The PDK used here is IHP SG13G2 with a modified .lib file: the timing, capacitance and power values were changed, while the .lef, .gds and wire RC files are unchanged. All results below are for the modified .lib, and differ from what the original PDK gives.

**config.mk**
```make
export PLATFORM = ihp-sg13g2
export DESIGN_NAME = ctrl_fsm_mc
export DESIGN_NICKNAME = d
export VERILOG_FILES = /design/src/rtl/ctrl_pkg.sv /design/src/rtl/ctrl_wait_timer.sv /design/src/rtl/ctrl_fsm_mc.sv
export SDC_FILE = /design/constraint.sdc
export NUM_CORES = 1
export LEC_CHECK = 0
export ABC_AREA = 1
export BUFFER_PORTS_ARGS = -buffer_cell sg13g2_buf_4
export CELL_PAD_IN_SITES_DETAIL_PLACEMENT = 1
export CELL_PAD_IN_SITES_GLOBAL_PLACEMENT = 1
export CORE_MARGIN = 20
export CORE_UTILIZATION = 30
export CTS_BUF_LIST = sg13g2_buf_4 sg13g2_buf_8
export DETAILED_ROUTE_END_ITERATION = 8
export LIB_FILES = /design/modified/sg13g2_stdcell_typ_1p20V_25C.lib
export PLACE_DENSITY = 0.64
export SLEW_MARGIN = 10
export SYNTH_ARGS = -nofsm -noshare
export SYNTH_HDL_FRONTEND = slang
export SYNTH_SLANG_ARGS = --single-unit
export TNS_END_PERCENT = 1
```
**constraint.sdc**
```tcl
create_clock -name clk -period 2 [get_ports clk]
set_input_delay 0.6 -clock clk [delete_from_list [all_inputs] [get_ports clk]]
set_output_delay 0.6 -clock clk [all_outputs]
set_load 0.02 [all_outputs]
```
**src/rtl/ctrl_pkg.sv**
```systemverilog
// Shared opcodes, FSM state encoding and ALU function codes for the multi-cycle controller.
// Latency: n/a (constants and pure functions only).
// Backpressure: n/a.
package ctrl_pkg;

    localparam logic [3:0] OP_LDA  = 4'h0;
    localparam logic [3:0] OP_STO  = 4'h1;
    localparam logic [3:0] OP_ADD  = 4'h2;
    localparam logic [3:0] OP_SUB  = 4'h3;
    localparam logic [3:0] OP_JMP  = 4'h4;
    localparam logic [3:0] OP_JGE  = 4'h5;
    localparam logic [3:0] OP_JNE  = 4'h6;
    localparam logic [3:0] OP_STOP = 4'h7;
    localparam logic [3:0] OP_AND  = 4'h8;
    localparam logic [3:0] OP_OR   = 4'h9;

    localparam logic [2:0] FS_ADD   = 3'd1;
    localparam logic [2:0] FS_SUB   = 3'd2;
    localparam logic [2:0] FS_PASSB = 3'd3;
    localparam logic [2:0] FS_INC   = 3'd4;
    localparam logic [2:0] FS_PASSA = 3'd5;
    localparam logic [2:0] FS_AND   = 3'd6;
    localparam logic [2:0] FS_OR    = 3'd7;

    typedef enum logic [1:0] {
        ST_FETCH = 2'd0,
        ST_EXEC  = 2'd1,
        ST_HALT  = 2'd2,
        ST_FAULT = 2'd3
    } state_t;

    // ALU function applied when a memory-operand instruction completes its read.
    function automatic logic [2:0] mem_fs(input logic [3:0] op);
        logic [2:0] fs;
        fs = FS_PASSB;
        case (op)
            OP_ADD:  fs = FS_ADD;
            OP_SUB:  fs = FS_SUB;
            OP_AND:  fs = FS_AND;
            OP_OR:   fs = FS_OR;
            default: fs = FS_PASSB;
        endcase
        return fs;
    endfunction

endpackage

```
**src/rtl/ctrl_wait_timer.sv**
```systemverilog
// Counts consecutive stalled memory cycles and flags a timeout at MAX_WAIT.
// Latency: timeout_o is combinational from the registered count and mem_rdy_i.
// Backpressure: counts only while a request is outstanding and memory is not ready.
module ctrl_wait_timer #(
    parameter int MAX_WAIT = 15
) (
    input  logic clk,
    input  logic rst_n,
    input  logic memrq_i,
    input  logic mem_rdy_i,
    input  logic state_chg_i,
    output logic timeout_o
);
    localparam int CNT_W = $clog2(MAX_WAIT + 1);

    logic [CNT_W-1:0] wait_cnt_q;
    logic [CNT_W-1:0] wait_cnt_d;

    // Next count: restart on completion or any state change, otherwise count stalls.
    always_comb begin
        wait_cnt_d = wait_cnt_q;
        if (mem_rdy_i || state_chg_i) begin
            wait_cnt_d = '0;
        end else if (memrq_i) begin
            wait_cnt_d = wait_cnt_q + CNT_W'(1);
        end
    end

    // Count register with synchronous reset.
    always_ff @(posedge clk) begin
        if (!rst_n) begin
            wait_cnt_q <= '0;
        end else begin
            wait_cnt_q <= wait_cnt_d;
        end
    end

    // A ready response in the limit cycle still wins over the timeout.
    assign timeout_o = memrq_i && !mem_rdy_i && (wait_cnt_q == CNT_W'(MAX_WAIT));

endmodule

```
**src/rtl/ctrl_fsm_mc.sv**
```systemverilog
// Multi-cycle FETCH/EXEC/HALT/FAULT controller for the accumulator CPU, with retired-instruction count.
// Latency: 1 cycle FETCH + 1 cycle EXEC per instruction at zero wait states; outputs are combinational.
// Backpressure: memrq holds while mem_rdy=0, up to MAX_WAIT stalls, then FAULT. Macro CTRL_ILLEGAL_TRAP_EN traps illegal opcodes.
module ctrl_fsm_mc
    import ctrl_pkg::*;
#(
    parameter int OPC_W    = 4,
    parameter int FS_W     = 3,
    parameter int MAX_WAIT = 15,
    parameter int ICNT_W   = 16
) (
    input  logic              clk,
    input  logic              rst_n,
    input  logic [OPC_W-1:0]  in_opcode,
    input  logic              acc_msb,
    input  logic              accz,
    input  logic              mem_rdy,
    output logic              ir_ce,
    output logic              pc_ce,
    output logic              acc_ce,
    output logic              acc_oe,
    output logic              a_sel,
    output logic              b_sel,
    output logic [FS_W-1:0]   alu_fs,
    output logic              memrq,
    output logic              rnw,
    output logic              halted,
    output logic              fault,
    output logic [ICNT_W-1:0] icount
);
    state_t              state_q;
    state_t              state_d;
    logic [ICNT_W-1:0]   icount_q;
    logic                timeout;
    logic                retire;

    ctrl_wait_timer #(
        .MAX_WAIT (MAX_WAIT)
    ) u_wait_timer (
        .clk         (clk),
        .rst_n       (rst_n),
        .memrq_i     (memrq),
        .mem_rdy_i   (mem_rdy),
        .state_chg_i (state_d != state_q),
        .timeout_o   (timeout)
    );

    // Next state and datapath controls; reset forces every output idle.
    always_comb begin
        state_d = state_q;
        ir_ce   = 1'b0;
        pc_ce   = 1'b0;
        acc_ce  = 1'b0;
        acc_oe  = 1'b0;
        a_sel   = 1'b0;
        b_sel   = 1'b0;
        alu_fs  = '0;
        memrq   = 1'b0;
        rnw     = 1'b1;
        halted  = 1'b0;
        fault   = 1'b0;
        case (state_q)
            ST_FETCH: begin
                memrq = 1'b1;
                if (mem_rdy) begin
                    ir_ce   = 1'b1;
                    pc_ce   = 1'b1;
                    alu_fs  = FS_W'(FS_INC);
                    state_d = ST_EXEC;
                end
            end
            ST_EXEC: begin
                state_d = ST_FETCH;
                case (in_opcode)
                    OPC_W'(OP_LDA), OPC_W'(OP_ADD), OPC_W'(OP_SUB),
                    OPC_W'(OP_AND), OPC_W'(OP_OR): begin
                        memrq = 1'b1;
                        a_sel = 1'b1;
                        if (mem_rdy) begin
                            acc_ce = 1'b1;
                            b_sel  = 1'b1;
                            alu_fs = FS_W'(mem_fs(in_opcode[3:0]));
                        end else begin
                            state_d = ST_EXEC;
                        end
                    end
                    OPC_W'(OP_STO): begin
                        memrq  = 1'b1;
                        rnw    = 1'b0;
                        a_sel  = 1'b1;
                        acc_oe = 1'b1;
                        if (!mem_rdy) begin
                            state_d = ST_EXEC;
                        end
                    end
                    OPC_W'(OP_JMP), OPC_W'(OP_JGE), OPC_W'(OP_JNE): begin
                        if ((in_opcode == OPC_W'(OP_JMP)) ||
                            (in_opcode == OPC_W'(OP_JGE) && !acc_msb) ||
                            (in_opcode == OPC_W'(OP_JNE) && !accz)) begin
                            pc_ce  = 1'b1;
                            a_sel  = 1'b1;
                            alu_fs = FS_W'(FS_PASSA);
                        end
                    end
                    OPC_W'(OP_STOP): begin
                        state_d = ST_HALT;
                    end
                    default: begin
`ifdef CTRL_ILLEGAL_TRAP_EN
                        state_d = ST_FAULT;
`else
                        state_d = ST_FETCH;
`endif
                    end
                endcase
            end
            ST_HALT: begin
                halted = 1'b1;
            end
            default: begin
                fault = 1'b1;
            end
        endcase
        // Stall limit reached without a ready response.
        if (timeout) begin
            state_d = ST_FAULT;
        end
        if (!rst_n) begin
            ir_ce  = 1'b0;
            pc_ce  = 1'b0;
            acc_ce = 1'b0;
            acc_oe = 1'b0;
            a_sel  = 1'b0;
            b_sel  = 1'b0;
            alu_fs = '0;
            memrq  = 1'b0;
            rnw    = 1'b1;
            halted = 1'b0;
            fault  = 1'b0;
        end
    end

    assign retire = (state_q == ST_EXEC) && ((state_d == ST_FETCH) || (state_d == ST_HALT));

    // State register; HALT and FAULT are left only through reset.
    always_ff @(posedge clk) begin
        if (!rst_n) begin
            state_q <= ST_FETCH;
        end else begin
            state_q <= state_d;
        end
    end

    // Retired-instruction counter, wraps naturally.
    always_ff @(posedge clk) begin
        if (!rst_n) begin
            icount_q <= '0;
        end else if (retire) begin
            icount_q <= icount_q + ICNT_W'(1);
        end
    end

    assign icount = icount_q;

endmodule

```
**ihp-sg13g2_excerpts/config.mk**
```make
# Some lines of ihp-sg13g2/config.mk
# The design's config.mk overrides what is set with ?=.
export DONT_USE_CELLS += \
sg13g2_lgcp_1 \
sg13g2_sighold \
sg13g2_slgcp_1 \
sg13g2_dfrbp_2
export MIN_ROUTING_LAYER    ?= Metal2
export MAX_ROUTING_LAYER    ?= Metal5
```
**ihp-sg13g2_excerpts/tech.lef**
```lef
# Some lines of ihp-sg13g2/lef/sg13g2_tech.lef
LAYER Metal1
  TYPE ROUTING ;
  DIRECTION HORIZONTAL ;
  PITCH 0.42 ;
  WIDTH 0.16 ;
END Metal1
LAYER Metal2
  TYPE ROUTING ;
  DIRECTION VERTICAL ;
  PITCH 0.48 ;
  WIDTH 0.20 ;
END Metal2
LAYER Metal3
  TYPE ROUTING ;
  DIRECTION HORIZONTAL ;
  PITCH 0.42 ;
  WIDTH 0.20 ;
END Metal3
LAYER Metal4
  TYPE ROUTING ;
  DIRECTION VERTICAL ;
  PITCH 0.48 ;
  WIDTH 0.20 ;
END Metal4
LAYER Metal5
  TYPE ROUTING ;
  DIRECTION HORIZONTAL ;
  PITCH 0.42 ;
  WIDTH 0.20 ;
END Metal5
# Some lines of ihp-sg13g2/lef/sg13g2_stdcell.lef
SITE CoreSite
  CLASS CORE ;
  SIZE 0.48 BY 3.78 ;
END CoreSite
```
**ihp-sg13g2_excerpts/setRC.tcl**
```tcl
# Some lines of ihp-sg13g2/setRC.tcl
# kohm/um and pF/um, for estimates until the routed wires are extracted.
set_layer_rc -layer Metal2 -resistance 2.53519E-03 -capacitance 1.69121E-04
set_layer_rc -layer Metal3 -resistance 1.54329E-03 -capacitance 1.82832E-04
set_layer_rc -layer Metal4 -resistance 6.31424E-04 -capacitance 1.66454E-04
set_layer_rc -layer Metal5 -resistance 6.84051E-04 -capacitance 8.57431E-05
set_wire_rc -signal -resistance 2.07259E-03 -capacitance 1.73072E-04
set_wire_rc -clock -resistance 2.48603E-03 -capacitance 1.44812E-04
```
**ihp-sg13g2_excerpts/modified/cells.lib**
```liberty
/* modified .lib: these are not the original PDK's values */
/* Excerpt of the modified library that the flow read. Cells: for some kinds of gate, the type with
   the most total area after synthesis of the first run. It also covers part of the worst setup path
   after synthesis of the first run. Some of that path's arcs have their delay table, with only the
   index points near the path's slews and loads. The other tables are samples, cut to their first
   index points. Everything else is left out. */
/* /design/modified/sg13g2_stdcell_typ_1p20V_25C.lib (modified) */
library (sg13g2_stdcell_typ_1p20V_25C) {
  delay_model : table_lookup;
  capacitive_load_unit (1,pf);
  leakage_power_unit : "1pW";
  time_unit : "1ns";
  voltage_unit : "1V";
  nom_voltage : 1.2;
  power_lut_template (POWER_7x7ds1) {
    variable_1 : input_transition_time;
    variable_2 : total_output_net_capacitance;
  }
  lu_table_template (TIMING_DELAY_7x7ds1) {
    variable_1 : input_net_transition;
    variable_2 : total_output_net_capacitance;
  }
  power_lut_template (passive_POWER_7x1ds1) {
    variable_1 : input_transition_time;
  }
  cell (sg13g2_a21oi_1) {
    area : 9.072;
    cell_leakage_power : 201.48;
    pin (Y) {
      direction : "output";
      function : "!((A1*A2)+B1)";
      timing () {
        related_pin : "A1";
        timing_sense : negative_unate;
        timing_type : combinational;
        cell_fall (TIMING_DELAY_7x7ds1) {
          index_1 ("0.174, 0.3294");
          index_2 ("0.001, 0.0234");
          values ( \
            "0.079917, 0.196177", \
            "0.103155, 0.250012" \
          );
        }
      }
    }
    pin (A1) {
      direction : "input";
      capacitance : 0.00316462;
      rise_capacitance : 0.00313522;
      fall_capacitance : 0.00319402;
    }
    pin (A2) {
      direction : "input";
      capacitance : 0.00320196;
      rise_capacitance : 0.00325061;
      fall_capacitance : 0.00315332;
    }
    pin (B1) {
      direction : "input";
      capacitance : 0.0030222;
      rise_capacitance : 0.00309624;
      fall_capacitance : 0.00294818;
    }
  }
  cell (sg13g2_and3_1) {
    area : 12.7008;
    cell_leakage_power : 189.194;
    pin (X) {
      direction : "output";
      function : "(A*B*C)";
      timing () {
        related_pin : "A";
        timing_sense : positive_unate;
        timing_type : combinational;
        cell_rise (TIMING_DELAY_7x7ds1) {
          index_1 ("0.0186, 0.0966");
          index_2 ("0.001, 0.0234, 0.039");
          values ( \
            "0.142043, 0.261503, 0.330964", \
            "0.192286, 0.312552, 0.382469" \
          );
        }
      }
    }
    pin (A) {
      direction : "input";
      capacitance : 0.00225679;
      rise_capacitance : 0.00225045;
      fall_capacitance : 0.00226312;
    }
    pin (B) {
      direction : "input";
      capacitance : 0.00223782;
      rise_capacitance : 0.00227531;
      fall_capacitance : 0.00220034;
    }
    pin (C) {
      direction : "input";
      capacitance : 0.00224501;
      rise_capacitance : 0.00229318;
      fall_capacitance : 0.00219683;
    }
  }
  cell (sg13g2_buf_1) {
    area : 7.2576;
    cell_leakage_power : 103.698;
    pin (X) {
      direction : "output";
      function : "A";
      timing () {
        related_pin : "A";
        timing_sense : positive_unate;
        timing_type : combinational;
        cell_rise (TIMING_DELAY_7x7ds1) {
          index_1 ("0.0186, 0.0966");
          index_2 ("0.001, 0.0234, 0.039");
          values ( \
            "0.0581501, 0.134919, 0.185902", \
            "0.0970799, 0.174597, 0.225664" \
          );
        }
      }
    }
    pin (A) {
      direction : "input";
      capacitance : 0.00233129;
      rise_capacitance : 0.00236151;
      fall_capacitance : 0.00230107;
    }
  }
  cell (sg13g2_dfrbpq_1) {
    area : 48.9888;
    cell_leakage_power : 888.298;
    pin (Q) {
      direction : "output";
      function : "IQ";
      timing () {
        related_pin : "CLK";
        timing_sense : non_unate;
        timing_type : rising_edge;
        cell_rise (TIMING_DELAY_7x7ds1) {
          index_1 ("0.0186, 0.0966");
          index_2 ("0.001, 0.0234");
          values ( \
            "0.190701, 0.270298", \
            "0.236537, 0.316836" \
          );
        }
      }
    }
    pin (CLK) {
      direction : "input";
      capacitance : 0.00221574;
      rise_capacitance : 0.00237548;
      fall_capacitance : 0.00202938;
      internal_power () {
        rise_power (passive_POWER_7x1ds1) {
          index_1 ("0.0186, 0.0966");
          values ( \
            "0.0170121, 0.0164172" \
          );
        }
      }
    }
    pin (D) {
      direction : "input";
      capacitance : 0.0011357;
      rise_capacitance : 0.00112762;
      fall_capacitance : 0.00114378;
    }
    pin (RESET_B) {
      direction : "input";
      capacitance : 0.00406933;
      rise_capacitance : 0.00407727;
      fall_capacitance : 0.0040627;
    }
    ff (IQ,IQN) {
      clear : "RESET_B'";
      clocked_on : "CLK";
      next_state : "D";
    }
  }
  cell (sg13g2_inv_1) {
    area : 5.4432;
    cell_leakage_power : 89.4645;
    pin (Y) {
      direction : "output";
      function : "!(A)";
      timing () {
        related_pin : "A";
        timing_sense : negative_unate;
        timing_type : combinational;
        cell_rise (TIMING_DELAY_7x7ds1) {
          index_1 ("0.0186, 0.0966, 0.174");
          index_2 ("0.001, 0.0234, 0.039");
          values ( \
            "0.0230325, 0.0950845, 0.143513", \
            "0.0446134, 0.142664, 0.193023", \
            "0.0553944, 0.180354, 0.236585" \
          );
        }
        cell_fall (TIMING_DELAY_7x7ds1) {
          index_1 ("0.0186, 0.0966");
          index_2 ("0.001, 0.0234");
          values ( \
            "0.0222699, 0.080806", \
            "0.0444463, 0.131992" \
          );
        }
      }
      internal_power () {
        related_pin : "A";
        rise_power (POWER_7x7ds1) {
          index_1 ("0.0186, 0.0966");
          index_2 ("0.001, 0.0234, 0.039");
          values ( \
            "0.00245976, 0.0031631, 0.00315343", \
            "0.00245903, 0.00277158, 0.00289577" \
          );
        }
      }
    }
    pin (A) {
      direction : "input";
      capacitance : 0.00272408;
      rise_capacitance : 0.00277324;
      fall_capacitance : 0.00267492;
    }
  }
  cell (sg13g2_nand2_1) {
    area : 7.2576;
    cell_leakage_power : 83.683;
    pin (Y) {
      direction : "output";
      function : "!(A*B)";
      timing () {
        related_pin : "A";
        timing_sense : negative_unate;
        timing_type : combinational;
        cell_rise (TIMING_DELAY_7x7ds1) {
          index_1 ("0.0966, 0.174");
          index_2 ("0.0234, 0.039, 0.0648");
          values ( \
            "0.185204, 0.249236, 0.35193", \
            "0.23353, 0.305211, 0.411794" \
          );
        }
      }
    }
    pin (A) {
      direction : "input";
      capacitance : 0.00236646;
      rise_capacitance : 0.00240066;
      fall_capacitance : 0.00233226;
    }
    pin (B) {
      direction : "input";
      capacitance : 0.00244206;
      rise_capacitance : 0.00253874;
      fall_capacitance : 0.00234536;
    }
  }
  cell (sg13g2_nand4_1) {
    area : 10.8864;
    pin (Y) {
      direction : "output";
      function : "!(A*B*C*D)";
      timing () {
        related_pin : "C";
        timing_sense : negative_unate;
        timing_type : combinational;
        cell_fall (TIMING_DELAY_7x7ds1) {
          index_1 ("0.0186, 0.0966");
          index_2 ("0.001, 0.0234");
          values ( \
            "0.113241, 0.367673", \
            "0.149921, 0.410556" \
          );
        }
      }
    }
    pin (A) {
      direction : "input";
      capacitance : 0.00235424;
      rise_capacitance : 0.00238003;
      fall_capacitance : 0.00232846;
    }
    pin (B) {
      direction : "input";
      capacitance : 0.00246848;
      rise_capacitance : 0.00254772;
      fall_capacitance : 0.00238923;
    }
    pin (C) {
      direction : "input";
      capacitance : 0.00248384;
      rise_capacitance : 0.0025735;
      fall_capacitance : 0.00239417;
    }
    pin (D) {
      direction : "input";
      capacitance : 0.00245946;
      rise_capacitance : 0.00255944;
      fall_capacitance : 0.00235948;
    }
  }
  cell (sg13g2_nor2_1) {
    area : 7.2576;
    cell_leakage_power : 89.5574;
    pin (Y) {
      direction : "output";
      function : "!(A+B)";
      timing () {
        related_pin : "A";
        timing_sense : negative_unate;
        timing_type : combinational;
        cell_rise (TIMING_DELAY_7x7ds1) {
          index_1 ("0.0186, 0.0966");
          index_2 ("0.001, 0.0234");
          values ( \
            "0.0427869, 0.176375", \
            "0.0669228, 0.208121" \
          );
        }
      }
      internal_power () {
        related_pin : "B";
        rise_power (POWER_7x7ds1) {
          index_1 ("0.0186, 0.0966, 0.174");
          index_2 ("0.001, 0.0234");
          values ( \
            "0.00203968, 0.00242118", \
            "0.00196351, 0.00218989", \
            "0.00210421, 0.0021697" \
          );
        }
      }
    }
    pin (A) {
      direction : "input";
      capacitance : 0.00276702;
      rise_capacitance : 0.00274108;
      fall_capacitance : 0.00279295;
    }
    pin (B) {
      direction : "input";
      capacitance : 0.00265634;
      rise_capacitance : 0.00272342;
      fall_capacitance : 0.00258926;
    }
  }
  cell (sg13g2_o21ai_1) {
    area : 9.072;
    cell_leakage_power : 238.083;
    pin (Y) {
      direction : "output";
      function : "!((A1+A2)*B1)";
      timing () {
        related_pin : "A1";
        timing_sense : negative_unate;
        timing_type : combinational;
        cell_rise (TIMING_DELAY_7x7ds1) {
          index_1 ("0.0186, 0.0966");
          index_2 ("0.001, 0.0234, 0.039");
          values ( \
            "0.107615, 0.360039, 0.532884", \
            "0.153511, 0.412212, 0.585512" \
          );
        }
      }
    }
    pin (A1) {
      direction : "input";
      capacitance : 0.00337155;
      rise_capacitance : 0.00346418;
      fall_capacitance : 0.00327892;
    }
    pin (A2) {
      direction : "input";
      capacitance : 0.0033406;
      rise_capacitance : 0.00352754;
      fall_capacitance : 0.00315366;
    }
    pin (B1) {
      direction : "input";
      capacitance : 0.00320963;
      rise_capacitance : 0.00329962;
      fall_capacitance : 0.00311964;
    }
  }
  cell (sg13g2_or2_1) {
    area : 9.072;
    cell_leakage_power : 155.108;
    pin (X) {
      direction : "output";
      function : "(A+B)";
      timing () {
        related_pin : "A";
        timing_sense : positive_unate;
        timing_type : combinational;
        cell_rise (TIMING_DELAY_7x7ds1) {
          index_1 ("0.0186, 0.0966");
          index_2 ("0.001, 0.0234, 0.039");
          values ( \
            "0.0890594, 0.193299, 0.261923", \
            "0.147778, 0.252844, 0.321552" \
          );
        }
      }
    }
    pin (A) {
      direction : "input";
      capacitance : 0.00214781;
      rise_capacitance : 0.00213959;
      fall_capacitance : 0.00215603;
    }
    pin (B) {
      direction : "input";
      capacitance : 0.00199849;
      rise_capacitance : 0.0020436;
      fall_capacitance : 0.00195338;
    }
  }
  cell (sg13g2_tiehi) {
    area : 7.2576;
    cell_leakage_power : 51.0982;
    pin (L_HI) {
      direction : "output";
      function : "1";
    }
  }
  cell (sg13g2_xnor2_1) {
    area : 14.5152;
    cell_leakage_power : 311.627;
    pin (Y) {
      direction : "output";
      function : "!(A^B)";
      timing () {
        related_pin : "A";
        timing_sense : non_unate;
        timing_type : combinational;
        cell_rise (TIMING_DELAY_7x7ds1) {
          index_1 ("0.0186, 0.0966, 0.174");
          index_2 ("0.001, 0.0234, 0.039");
          values ( \
            "0.0565719, 0.193872, 0.287401", \
            "0.0852153, 0.227326, 0.321234", \
            "0.103009, 0.256222, 0.350941" \
          );
        }
      }
    }
    pin (A) {
      direction : "input";
      capacitance : 0.00550935;
      rise_capacitance : 0.00554188;
      fall_capacitance : 0.00547683;
    }
    pin (B) {
      direction : "input";
      capacitance : 0.00498654;
      rise_capacitance : 0.00500742;
      fall_capacitance : 0.00496567;
    }
  }
}
```
The following results are with the modified .lib, not the original.
; After elaboration in Yosys (flattened, before gate mapping)
; Index checks and enable logic that the tools add are counted.
[op_classes]
shift = 0
bitwise = 1
mul = 0
reduce_logical = 20
n_mux = 38
n_lt_le_gt_ge = 0
n_addsub = 2
n_eq_ne = 14
div_mod_pow = 0
[ops]
columns = operator, count
row1 = two-way mux 1 bit, 24
row2 = "adder 16 x 1 -> 16 bit, second input constant", 1
row3 = "== test 4 x 3 -> 1 bit, second input constant", 4
row4 = "== test 4 bit, second input constant", 3
row5 = two-way mux 3 bit, 4
row6 = case mux 3 bit (2 select lines), 2
row7 = case mux 3 bit (4 select lines), 1
row8 = "== test 4 x 2 -> 1 bit, second input constant", 2
row9 = case mux 2 bit (2 select lines), 2
row10 = case mux 1 bit (2 select lines), 3
row11 = OR reduction 3 bit, 2
row12 = OR reduction 6 bit, 1
row13 = logical AND 1 bit, 5
row14 = OR reduction 5 bit, 1
row15 = "adder 4 x 1 -> 4 bit, second input constant", 1
row16 = "== test 2 bit, second input constant", 2
row17 = "== test 4 x 1 -> 1 bit, second input constant", 1
row18 = logical NOT 2 bit, 2
row19 = logical NOT 4 bit, 1
row20 = logical OR 1 bit, 4
row21 = two-way mux 2 bit, 2
row22 = logical NOT 1 bit, 3
row23 = "== test 2 x 1 -> 1 bit, second input constant", 1
row24 = != test 2 bit, 1
row25 = 2 further kinds, 2
[word_totals]
ff_bits = 22
rom_bits = 0
n_memories = 0
elab_cells = 78
latch_bits = 0
ram_bits = 0
inputBits = 9

; Depth between registers and ports, before layout
; Gate-level depths: netlist of the first run.
[logic_depth]
depth_word = 11
ltp_mapped = 13

; By module
; A second synthesis of the first run with hierarchy kept.
[unflattened]
cells_unflattened = 171
area_unflattened_um2 = 2302.4
[modules_own_cells]
columns = module, seq_area_each_um2, cells_per_inst, area_per_inst_um2, instances
row1 = ctrl_fsm_mc, 881.8, 147, 1932.2, 1
row2 = ctrl_wait_timer, 196.0, 24, 370.1, 1

; Worst setup path after synthesis of the first run
; No wires, ideal clock.
[synth_timing]
kind = input to output
startpoint = in rst_n
endpoint = out alu_fs[0]
path_slack_ps = 46
arrival_ps = 1354
required_ps = 1400
stages = 6
path_buffers = 0
path_cell_list = inv_1 -> nor2_1 -> nand4_1 -> nand2_1 -> a21oi_1 -> inv_1
[synth_via]
elab_chain_cells = 1
[synth_lines]
columns = element, line_no
row1 = from (decl), ctrl_fsm_mc.sv:13  ; input logic rst_n,
row2 = two-way mux 3 bit, ctrl_fsm_mc.sv:128  ; if (!rst_n) begin
row3 = to (decl), ctrl_fsm_mc.sv:24  ; output logic [FS_W-1:0] alu_fs,
; No other way between the ends.

; Final worst setup path of the first run
[layout_timing]
startpoint = in in_opcode[0]
endpoint = out a_sel
[layout_via]
elab_chain_cells = 8
[layout_lines]
columns = element, line_no
row1 = from (decl), ctrl_fsm_mc.sv:14  ; input logic [OPC_W-1:0] in_opcode,
row2 = == test 4 x 3 -> 1 bit, "ctrl_fsm_mc.sv:74, ctrl_fsm_mc.sv:98"
row3 = logical AND 1 bit, ctrl_fsm_mc.sv:98  ; (in_opcode == OPC_W'(OP_JGE) && !acc_msb) ||
row4 = logical OR 1 bit, ctrl_fsm_mc.sv:97  ; if ((in_opcode == OPC_W'(OP_JMP)) ||
row5 = logical OR 1 bit, ctrl_fsm_mc.sv:98
row6 = two-way mux 1 bit, ctrl_fsm_mc.sv:97
row7 = case mux 1 bit (2 select lines) (*), ctrl_fsm_mc.sv:74  ; case (in_opcode)
row8 = two-way mux 1 bit (*), ctrl_fsm_mc.sv:62  ; case (state_q)
row9 = two-way mux 1 bit (*), ctrl_fsm_mc.sv:128
row10 = to (decl), ctrl_fsm_mc.sv:22  ; output logic a_sel,
; Mark *: on every way between the ends. The rest lies on a longest branch, timed or not.

; Use of the excerpt's cells after synthesis of the first run
[synth_cells_by_type]
columns = cell_type, count, total_area_um2
row1 = dfrbpq_1, 22, 1077.8
row2 = nor2_1, 36, 261.3
row3 = inv_1, 25, 136.1
row4 = xnor2_1, 8, 116.1
row5 = a21oi_1, 12, 108.9
row6 = nand2_1, 8, 58.1
row7 = buf_1, 3, 21.8
row8 = o21ai_1, 2, 18.1
row9 = and3_1, 1, 12.7
row10 = nand4_1, 1, 10.9
row11 = or2_1, 1, 9.1
row12 = tiehi, 1, 7.3
row13 = types not in the excerpt (15), 58, 622.2
row14 = total, 178, 2460.2

; Worst setup path after synthesis of the first run, arc by arc
; No wires, ideal clock.
[synth_launch]
kind = input to output
port_arrival_ns = 0.6000
[synth_arcs]
columns = cell_type, pins, edge_in_out, input_slew_ns, fanout, load_cap_pF, arc_delay_ns, t_out_ns
row1 = inv_1, A -> Y, rise -> fall, 0.0000, 5, 0.0129, 0.0445, 0.6445
row2 = nor2_1, A -> Y, fall -> rise, 0.0464, 3, 0.0074, 0.0902, 0.7347
row3 = nand4_1, C -> Y, rise -> fall, 0.0836, 2, 0.0054, 0.1952, 0.9299
row4 = nand2_1, A -> Y, fall -> rise, 0.1470, 3, 0.0255, 0.2259, 1.1558
row5 = a21oi_1, A1 -> Y, rise -> fall, 0.1883, 1, 0.0027, 0.0910, 1.2468
row6 = inv_1, A -> Y, fall -> rise, 0.0604, 1, 0.0200, 0.1076, 1.3543
[synth_capture]
arrival_ns = 1.3543
required_ns = 1.4000
path_slack_ns = 0.0457

The following results are with the modified .lib, not the original.
==> results.py, run 1 <==
metrics = {
    "die": {
        "start_util_pct": 31.4,
        "die-area_um2": 17000,
        "die_y_um": 131,
        "core-area_um2": 7850,
        "nWellTaps": 0,
        "rows": 23,
        "die_w_um": 131,
        "pin_count": 38,
    },
    "hold_path": {
        "whs_endpoint": "icount[8]",
        "whs_path_depth": 2,
        "hp-start": "icount[8]",
        "hp-class": "register to register",
    },
    "yosys": {
        "syn-mean-instance-area_um2": 13.8,
        "synth_area_um2": 2460,
        "ys_top_cells_by_count": "36 x nor2_1, 25 x inv_1, 22 x dfrbpq_1",
        "synthTopCellsByArea": "dfrbpq_1 44%, nor2_1 11%, inv_1 5.5%, xnor2_1 4.7%, a21oi_1 4.4%",
        "synthCells": 178,
        "synth.largest_area_cell": "dfrbpq_1",
        "ys_ff_latch": 22,
        "synth_cell_types": 27,
        "ys_warn_count": 1,
        "synth_flop_cell": "dfrbpq_1",
        "seq_area_frac_synth_pct": 43.8,
        "yosys.area.top_type_share_pct": 43.8,
        "yosysMostFrequentCell": "nor2_1",
    },
    "critical_path": {
        "worstPathMaxFanout": 4,
        "crit_slowest_cell": "and3_1",
        "worstRegToRegCells": 15,
        "cp_cell_sequence": "buf_8 -> a22oi_1 -> and3_1 -> nand2_2 -> o21ai_1 -> buf_4",
        "rrSetupSlack_ps": 350,
        "worstReg2RegEnd": "icount[15]",
        "cp.arrival_ps": 1380,
        "required_ps": 1400,
        "end_kind": "output port",
        "r2r-start": "state_q[1]",
        "slowest_delay_ps": 230,
        "worstSetupStartpointType": "primary input",
        "critPathKind": "primary input to output port",
    },
    "clock_network": {
        "cts_root_buf": "buf_4",
        "numCtsBuffers": 5,
        "worstSkewPairLatency_ps": 230,
        "max-clock-path-buffers": 2,
        "cts_tree": "built",
        "clk_pin_slew_ps": 50,
        "htreeDepth": 2,
        "numClockSinks": 22,
    },
    "cells_and_area": {
        "nFillCells": 580,
        "fin_nets": 273,
        "insertedDiodeCount": 0,
        "drive_gt1_share_pct": 31.8,
        "synthToLayoutAreaGrowth_pct": 42.3,
        "final_cells": 264,
    },
    "drt": {
        "dr.pass1.iters": 4,
        "vias": 1258,
        "wl_metal3_um": 2020,
        "dr.first_iter.drc_count": 53,
        "final_antenna_net_count": 0,
        "metal4WireLength_um": 23,
        "vias_per_cell": 4.77,
        "wl_um": 5410,
        "wl_per_cell_um": 20.5,
        "drcViolationCount": 0,
        "wirelength_metal2_um": 3370,
    },
    "sta": {
        "maxSlewHeadroom_pct": 90.2,
        "period_share_pct": 99.2,
        "rsz0062_at_grt": "true",
        "slew_viol_final": 0,
        "fin_hold_ws_ps": 354,
        "min_period_ps": 1980,
        "finalHoldViolations": 0,
        "drv_fanout": 0,
        "setup_viol": 0,
        "fmax_ghz": 0.504,
        "finClkSkew_ps": 3.32,
        "worstMarginPinSlew_ps": 245,
    },
    "global_route": {
        "grt_start_max_net_pins": 9,
        "grt_pass1_vias": 1395,
        "antenna_found_initial": 0,
        "grt_first_pass_wirelength_um": 8650,
        "globalRouteOverflowTotal": 0,
        "grtUsageTotal_pct": 4.52,
    },
    "power_and_ir_drop": {
        "leakagePower_uw": 0.251,
        "max-vdd-ir-drop_uv": 3760,
        "powerDensity_nw_per_um2": 372,
    },
    "placement": {
        "hpwl_um": 4470,
        "gp_congestion": 0.503,
        "port_buffers": 37,
        "dp_cells": 249,
    },
    "flow_run": {
        "drv_cap": 0,
    },
    "outcome": {
        "outcome": "finished clean",
    },
}
==> report_power, final <==
| part | total (uW) | internal (uW) | switching, uW |
|---|---|---|---|
| combinational | 119 | 70.8 | 48.4 |
| sequential | 924 | 921 | 2.69 |
| clock | 258 | 166 | 91.6 |
| total | 1300 | 1160 | 143 |
==> worst max-delay path by stage <==
stage          depth (start not counted)   endpoint          from  slack (ps)
2_1_floorplan                          6  alu_fs[0]         rst_n          50
3_3_place_gp                          10  alu_fs[2]  in_opcode[1]         -80
3_5_place_dp                          10  alu_fs[2]  in_opcode[1]         -80
4_1_cts                                8      a_sel  in_opcode[2]          -3
5_1_grt                                8  alu_fs[1]  in_opcode[1]         -40
6_report                               6      a_sel  in_opcode[0]          20
==> sequential cells by signal, indices dropped and copies added, names as in the netlist <==
| signal | count |
|---|---|
| u_wait_timer.wait_cnt_q | 4 |
| icount | 16 |
| state_q | 2 |
==> per-stage QoR <==
step | TNS, ps | setup WS (ps) | util (%) | cell area [um^2] | total power [uW]
6_report | 0 | 16.8 | 44.6 | 3500 | 1300
5_1_grt | -133 | -38.9 | 44.6 | 3500 | 1340
4_1_cts | -2.67 | -2.67 | 42.7 | 3350 | 1290
3_5_place_dp | -324 | -79.4 | 41.3 | 3240 | 1040
3_3_place_gp | -248 | -77.6 | 41.3 | 3240 | 1030
2_1_floorplan | 0 | 45.7 | - | 2610 | 983
==> kinds of logic after synthesis <==
group / count (synthesis) / share of synthesized area, %
buffers and inverters: 33 / 8.33
other: 1 / 0.295
AOI/OAI and AO/OA: 18 / 7.08
DFF: 22 / 43.8
xor gates and xnor gates: 8 / 4.72
and+or+nand+nor: 96 / 35.8
==> final cells by class <==
| type | count | area [um^2] | share of cell area [%] |
|---|---|---|---|
| Inverter | 29 | 196 | 5.60 |
| Clock inverter | 2 | 10.9 | 0.311 |
| Multi-Input combinational cell | 122 | 1200 | 34.1 |
| Timing Repair Buffer | 62 | 787 | 22.5 |
| Tie cell | 22 | 160 | 4.56 |
| Clock buffer | 5 | 72.6 | 2.07 |
| Sequential cell | 22 | 1080 | 30.8 |
==> cell usage in the layout, fill, tap and decap left out <==
| master | n |
|---|---|
| dfrbpq_2 | 1 |
| buf_1 | 22 |
| buf_16 | 1 |
| a22oi_1 | 3 |
| buf_2 | 2 |
| buf_4 | 39 |
| and3_1 | 1 |
| inv_1 | 20 |
| dfrbpq_1 | 21 |
| nand3_1 | 4 |
| inv_2 | 6 |
| nor2b_2 | 5 |
| tiehi | 22 |
| nor2_2 | 9 |
| inv_4 | 5 |
| xnor2_1 | 8 |
| nand2_1 | 6 |
| o21ai_1 | 2 |
| nor3_1 | 12 |
| nor3_2 | 3 |
| nor4_1 | 2 |
| or2_1 | 1 |
| nor4_2 | 2 |
| buf_8 | 3 |
| nor2b_1 | 10 |
| a21oi_1 | 12 |
| and2_1 | 1 |
| nand2_2 | 7 |
| nor2_1 | 32 |
| a21oi_2 | 1 |
| nand4_1 | 1 |
==> critical path: cells and delay by family <==
family | cells | cell delay, ps
buf+inv | 2 | 260
compound gates | 2 | 190
simple gates | 2 | 330
==> timing repair <==
| item | 4_1_cts | 5_1_grt |
|---|---|---|
| setup endpoints to repair | 7 | 11 |
| gates resized for setup | 9 | 16 |
| hold buffers | 0 | 0 |
| pin swaps | 4 | 10 |
| setup buffers | 0 | 8 |
==> metal layers <==
metal | GRT usage (%) | vias to the layer above | share of wire (%)
Metal5 | 0 | - | 0
Metal1 | - | 728 | -
Metal2 | 12.7 | 526 | 62
Metal3 | 6.26 | 4 | 37
Metal4 | 0 | 0 | 0.43
No activity file was read; power rests on OpenSTA's default activity.
==> run 2: changes to the inputs <==
--- a/config.mk
+++ b/config.mk
@@ -14,9 +14,10 @@
 export CTS_BUF_LIST = sg13g2_buf_4 sg13g2_buf_8
 export DETAILED_ROUTE_END_ITERATION = 8
 export LIB_FILES = /design/modified/sg13g2_stdcell_typ_1p20V_25C.lib
-export PLACE_DENSITY = 0.64
+export PLACE_DENSITY = 0.65
 export SLEW_MARGIN = 10
 export SYNTH_ARGS = -nofsm -noshare
 export SYNTH_HDL_FRONTEND = slang
+export SYNTH_HIERARCHICAL = 1
 export SYNTH_SLANG_ARGS = --single-unit
 export TNS_END_PERCENT = 1
==> constraint.sdc (replaced) <==
create_clock -name clk -period 2.5 [get_ports clk]
set_input_delay 0.75 -clock clk [delete_from_list [all_inputs] [get_ports clk]]
set_output_delay 0.75 -clock clk [all_outputs]
set_load 0.02 [all_outputs]
The following results are with the modified .lib, not the original.
==> results.py, run 2 <==
metrics = {
    "cells_and_area": {
        "final_common_cell": "buf_4",
        "synthToLayoutAreaGrowth_pct": 38.4,
        "fin_nets": 258,
        "drive_gt1_share_pct": 24.9,
        "stdcell_area_um2": 3190,
        "insertedDiodeCount": 0,
        "largest_reg_flops": 16,
        "final_cell_mix": "43 x buf_4, 37 x inv_1, 34 x nor2_1",
    },
    "clock_network": {
        "worstSkewPairLatency_ps": 230,
        "max-clock-path-buffers": 2,
        "clk_pin_slew_ps": 50,
        "cts_tree": "built",
        "numCtsBuffers": 5,
        "cts_root_buf": "buf_4",
        "numClockSinks": 22,
        "holdBufCountCts": 0,
        "htreeDepth": 2,
    },
    "yosys": {
        "synthCells": 171,
        "synthMuxAreaShare_pct": 0,
        "seq_area_frac_synth_pct": 46.8,
        "yosys.area.top_type_share_pct": 46.8,
        "ys_warn_count": 4,
        "synth.largest_area_cell": "dfrbpq_1",
        "synth_simple_gate_area_share_pct": 38.1,
        "ys_ff_latch": 22,
        "synth_xor_area_share_pct": 0,
        "ys_top_cells_by_count": "35 x inv_1, 35 x nor2_1, 28 x nor3_1",
        "synth_area_um2": 2300,
        "syn-mean-instance-area_um2": 13.5,
        "synthTopCellsByArea": "dfrbpq_1 47%, nor2_1 11%, nor3_1 11%, inv_1 8.3%, nand2_1 3.5%",
        "synth_cell_types": 21,
        "synth_compound_area_share_pct": 4.80,
        "synth_flop_cell": "dfrbpq_1",
        "synth_comb_area_leader": "simple AND/OR/NAND/NOR gates",
    },
    "die": {
        "die_y_um": 128,
        "die_w_um": 128,
        "core-area_um2": 7260,
        "pin_count": 38,
        "rows": 22,
        "start_util_pct": 31.7,
        "die-area_um2": 16300,
        "nWellTaps": 0,
    },
    "critical_path": {
        "worstReg2RegEnd": "icount[6]",
        "required_ps": 1750,
        "cp-startpoint": "rst_n",
        "end_kind": "output port",
        "rrSetupSlack_ps": 410,
        "worstRegToRegCells": 21,
        "cp.arrival_ps": 1630,
        "cp-endpoint": "alu_fs[0]",
        "worstPathMaxFanout": 4,
        "critPathKind": "primary input to output port",
        "r2r-start": "state_q[1]",
        "worstSetupStartpointType": "primary input",
    },
    "global_route": {
        "grtUsageTotal_pct": 4.34,
        "grt_pass1_vias": 1331,
        "grt_first_pass_wirelength_um": 7910,
        "grt_start_max_net_pins": 9,
        "globalRouteOverflowTotal": 0,
        "antenna_found_initial": 0,
    },
    "power_and_ir_drop": {
        "max-vdd-ir-drop_uv": 3290,
        "p_total_uw": 1020,
        "powerDensity_nw_per_um2": 319,
        "leakagePower_uw": 0.228,
    },
    "sta": {
        "setup_tns_ps": 0,
        "maxSlewHeadroom_pct": 92.0,
        "min_period_ps": 2380,
        "drv_fanout": 0,
        "finalHoldViolations": 0,
        "worstMarginPinSlew_ps": 199,
        "finClkSkew_ps": 9.09,
        "setup_viol": 0,
        "period_share_pct": 95.4,
        "slew_viol_final": 0,
        "fmax_ghz": 0.419,
    },
    "flow_run": {
        "drv_cap": 0,
    },
    "drt": {
        "drcViolationCount": 0,
        "dr.pass1.iters": 4,
        "dr.first_iter.drc_count": 25,
        "final_antenna_net_count": 0,
        "vias": 1250,
        "wl_per_cell_um": 20.0,
        "wl_um": 4970,
        "vias_per_cell": 5.02,
    },
    "outcome": {
        "outcome": "finished clean",
    },
    "placement": {
        "placed_area_um2": 3060,
        "port_buffers": 37,
        "hpwl_um": 4190,
        "gp_congestion": 0.468,
    },
    "hold_path": {
        "hp-class": "register to register",
    },
}
-- run 2: cell count changes after synthesis, moves of 2 or more --
| cell | before | now |
|---|---|---|
| nor2b_2 | 4 | 2 |
| nor3_1 | 12 | 28 |
| nor2b_1 | 11 | 2 |
| a21oi_1 | 12 | 6 |
| inv_2 | 3 | 0 |
| xnor2_1 | 8 | 0 |
| nand2_1 | 8 | 11 |
| nor2_2 | 5 | 1 |
| inv_1 | 25 | 35 |
-- run 2: area by class of cell --
type | count | area [um^2]
clock buffer | 5 | 72.6
clock inverter | 2 | 10.9
fill | 550 | 4080
inverter | 36 | 201
multi-input combinational | 108 | 994
sequential | 22 | 1080
tie | 22 | 160
timing repair buffer | 54 | 670
-- run 2: per-layer routing --
metal | GRT usage [%] | up-vias | wire length (um)
Metal3 | 6.40 | 2 | 1990
Metal2 | 11.6 | 555 | 2980
Metal4 | 0 | 0 | 10
Metal1 | - | 693 | -
Metal5 | 0 | - | 0
-- run 2: timing repair --
action,in CTS,in global routing
resized for setup,0,3
setup buffers,0,3
setup endpoints to repair,0,3
-- run 2: logic make-up (layout without fill, tap and decap cells) --
logic type | count (synthesis) | after routing
flip-flops | 22 | 22
buffers and inverters | 39 | 97
AO/OA/AOI/OAI | 11 | 11
other | 2 | 22
AND/OR/NAND/NOR | 97 | 97
-- run 2: worst max-delay path, stage by stage --
cell     delay, ps
buf_4           80
inv_1           50
nor2_2          70
buf_2          110
nand4_1        210
nand2_2        130
a21oi_1         70
inv_1           50
buf_4          120
-- run 2: worst min-delay path by stage --
stage                               startpoint                         end  slack [ps]  cells after the start
floorplan           u_wait_timer/wait_cnt_q[1]  u_wait_timer/wait_cnt_q[1]         330                      2
global placement    u_wait_timer/wait_cnt_q[2]  u_wait_timer/wait_cnt_q[2]         340                      2
detailed placement  u_wait_timer/wait_cnt_q[3]  u_wait_timer/wait_cnt_q[3]         340                      2
CTS                 u_wait_timer/wait_cnt_q[3]  u_wait_timer/wait_cnt_q[3]         360                      2
global route        u_wait_timer/wait_cnt_q[1]  u_wait_timer/wait_cnt_q[1]         380                      2
finish              u_wait_timer/wait_cnt_q[3]  u_wait_timer/wait_cnt_q[3]         360                      2
-- run 2: where the power goes --
part	internal, uW	switching, uW
sequential	736	2.33
clock	133	77.4
combinational	36.4	31.4
-- run 2: per-stage QoR --
| stage | worst slack, ps | utilization (%) | hold slack (ps) | instances |
|---|---|---|---|---|
| 2_1_floorplan | 86.2 | - | 327 | 191 |
| 5_1_grt | -1.97 | 43.9 | 378 | 249 |
| 3_5_place_dp | -38.7 | 42.2 | 343 | 239 |
| 3_3_place_gp | 6.95 | 42.2 | 341 | 239 |
| 4_1_cts | 59.7 | 43.3 | 363 | 246 |
| 6_report | 116 | 43.9 | 363 | 249 |
==> run 3: changes to the inputs <==
--- a/config.mk
+++ b/config.mk
@@ -6,7 +6,7 @@
 export NUM_CORES = 1
 export LEC_CHECK = 0
 export ABC_AREA = 1
-export BUFFER_PORTS_ARGS = -buffer_cell sg13g2_buf_4
+export BUFFER_PORTS_ARGS = -buffer_cell sg13g2_buf_2
 export CELL_PAD_IN_SITES_DETAIL_PLACEMENT = 1
 export CELL_PAD_IN_SITES_GLOBAL_PLACEMENT = 1
 export CORE_MARGIN = 20
The following results are with the modified .lib, not the original.
==> results.py, run 3 (synthesized netlist as in run 2, its figures left out) <==
metrics = {
    "power_and_ir_drop": {
        "powerDensity_nw_per_um2": 339,
        "p_total_uw": 1000,
        "leakagePower_uw": 0.235,
        "max-vdd-ir-drop_uv": 2010,
    },
    "global_route": {
        "grtUsageTotal_pct": 4.05,
        "antenna_found_initial": 0,
        "grt_start_max_net_pins": 9,
        "grt_first_pass_wirelength_um": 7420,
        "globalRouteOverflowTotal": 0,
        "grt_pass1_vias": 1304,
    },
    "sta": {
        "slew_viol_final": 0,
        "min_period_ps": 2390,
        "period_share_pct": 95.8,
        "drv_fanout": 0,
        "setup_tns_ps": 0,
        "fmax_ghz": 0.418,
        "setup_viol": 0,
        "maxSlewHeadroom_pct": 92.2,
        "finalHoldViolations": 0,
        "finClkSkew_ps": 3.03,
        "rsz0062_at_grt": "true",
        "worstMarginPinSlew_ps": 196,
    },
    "die": {
        "start_util_pct": 31.7,
        "core-area_um2": 7260,
        "die_y_um": 128,
        "die-area_um2": 16300,
        "pin_count": 38,
        "rows": 22,
        "die_w_um": 128,
        "nWellTaps": 0,
    },
    "critical_path": {
        "crit_top_cell": "buf_2",
        "cp_cell_sequence": "buf_2 -> inv_1 -> nor3_1 -> nand3_1 -> buf_1 -> a22oi_1 -> buf_2",
        "path_depth": 7,
        "path_buf_inv": 4,
        "path_delay_family": "buffers and inverters",
        "worstPathMaxFanout": 3,
        "required_ps": 1750,
        "worstRegToRegCells": 21,
        "critPathKind": "primary input to output port",
        "cp.arrival_ps": 1640,
        "crit_slowest_cell": "nand3_1",
        "slowest_delay_ps": 220,
        "end_kind": "output port",
        "worstSetupStartpointType": "primary input",
    },
    "cells_and_area": {
        "drive_gt1_share_pct": 24.8,
        "fin_nets": 255,
        "final_cell_mix": "39 x buf_2, 37 x inv_1, 35 x nor2_1",
        "synthToLayoutAreaGrowth_pct": 28.3,
        "stdcell_area_um2": 2950,
        "fin_util_pct": 40.7,
        "insertedDiodeCount": 0,
        "largest_reg_flops": 16,
        "final_common_cell": "buf_2",
        "final_cells": 246,
    },
    "clock_network": {
        "numCtsBuffers": 5,
        "cts_root_buf": "buf_4",
        "worstSkewPairLatency_ps": 220,
        "htreeDepth": 2,
        "holdBufCountCts": 0,
        "cts_tree": "built",
        "numClockSinks": 22,
        "clk_pin_slew_ps": 50,
        "max-clock-path-buffers": 2,
    },
    "placement": {
        "placed_area_um2": 2850,
        "port_buffers": 37,
        "gp_congestion": 0.467,
        "hpwl_um": 3890,
        "dp_cells": 237,
    },
    "drt": {
        "vias": 1217,
        "wl_um": 4640,
        "wirelength_metal2_um": 2640,
        "wl_metal3_um": 1990,
        "dr.first_iter.drc_count": 33,
        "dr.pass1.iters": 4,
        "final_antenna_net_count": 0,
        "vias_per_cell": 4.95,
        "wl_per_cell_um": 18.9,
        "drcViolationCount": 0,
        "metal4WireLength_um": 0,
    },
    "flow_run": {
        "drv_cap": 0,
    },
    "hold_path": {
        "hp-class": "register to register",
        "whs_path_depth": 2,
    },
    "outcome": {
        "outcome": "finished clean",
    },
}
run 3: cell count changes in the layout (fill, tap and decap cells not counted):
cell / previous run / this run
buf_2: 1 / 39
nor2_2: 2 / 1
buf_4: 43 / 5
nor2_1: 34 / 35
buf_1: 15 / 12
run 3: worst reg2reg max path, stage delays in order, from the launching register on:
cell,delay [ps]
dfrbpq_1,310
nor2_1,70
inv_1,90
nor2_1,60
a22oi_1,70
inv_1,60
nand2_2,60
nor4_2,40
nor2b_1,90
a21oi_1,70
nand2_2,100
nor3_2,130
inv_1,70
nor2b_2,60
nand2_2,80
nor2b_2,80
nand2_1,100
inv_1,60
nand2_1,90
nor2_1,90
nor2_1,50
nor3_1,70
run 3: path summary, 6_finish.rpt:
path / from / endpoint / slack (ps)
max: in_opcode[3] / alu_fs[1] / 110
max reg2reg: state_q[1] / icount[6] / 440
min reg2reg: icount[15] / icount[15] / 360
min: icount[15] / icount[15] / 360
run 3: timing repair:
action                                  4_1_cts  5_1_grt
endpoints found under the hold margin         0        0
endpoints found under the setup margin        0        2
resized for setup                             0        2
setup buffers                                 0        2
run 3: per-stage QoR:
| stage | setup slack, ps | hold WS, ps |
|---|---|---|
| after CTS | 67.5 | 361 |
| after global placement | 13.8 | 341 |
| final | 105 | 357 |
| after detailed placement | -6.43 | 344 |
| after global routing | -5.26 | 392 |
| after floorplan | 86.2 | 327 |
run 3: layout make-up:
class	count	area, um^2
Clock buffer	5	72.6
Fill cell	568	4310
Multi-Input combinational cell	108	991
Sequential cell	22	1080
Timing Repair Buffer	51	441
Inverter	36	201
Clock inverter	2	10.9
Tie cell	22	160
run 3: power breakdown:
group	switching [uW]	internal [uW]	total [uW]
logic	30.6	25.6	56.1
registers	2.21	736	738
clock network	72.3	133	206
total	105	895	1000
run 3: per-layer routing:
metal / part of all wire, % / GRT usage, % / vias to the layer above
Metal5: 0 / 0 / -
Metal1: - / - / 687
Metal2: 57 / 10.0 / 530
Metal4: 0 / 0 / 0
Metal3: 43 / 6.60 / 0
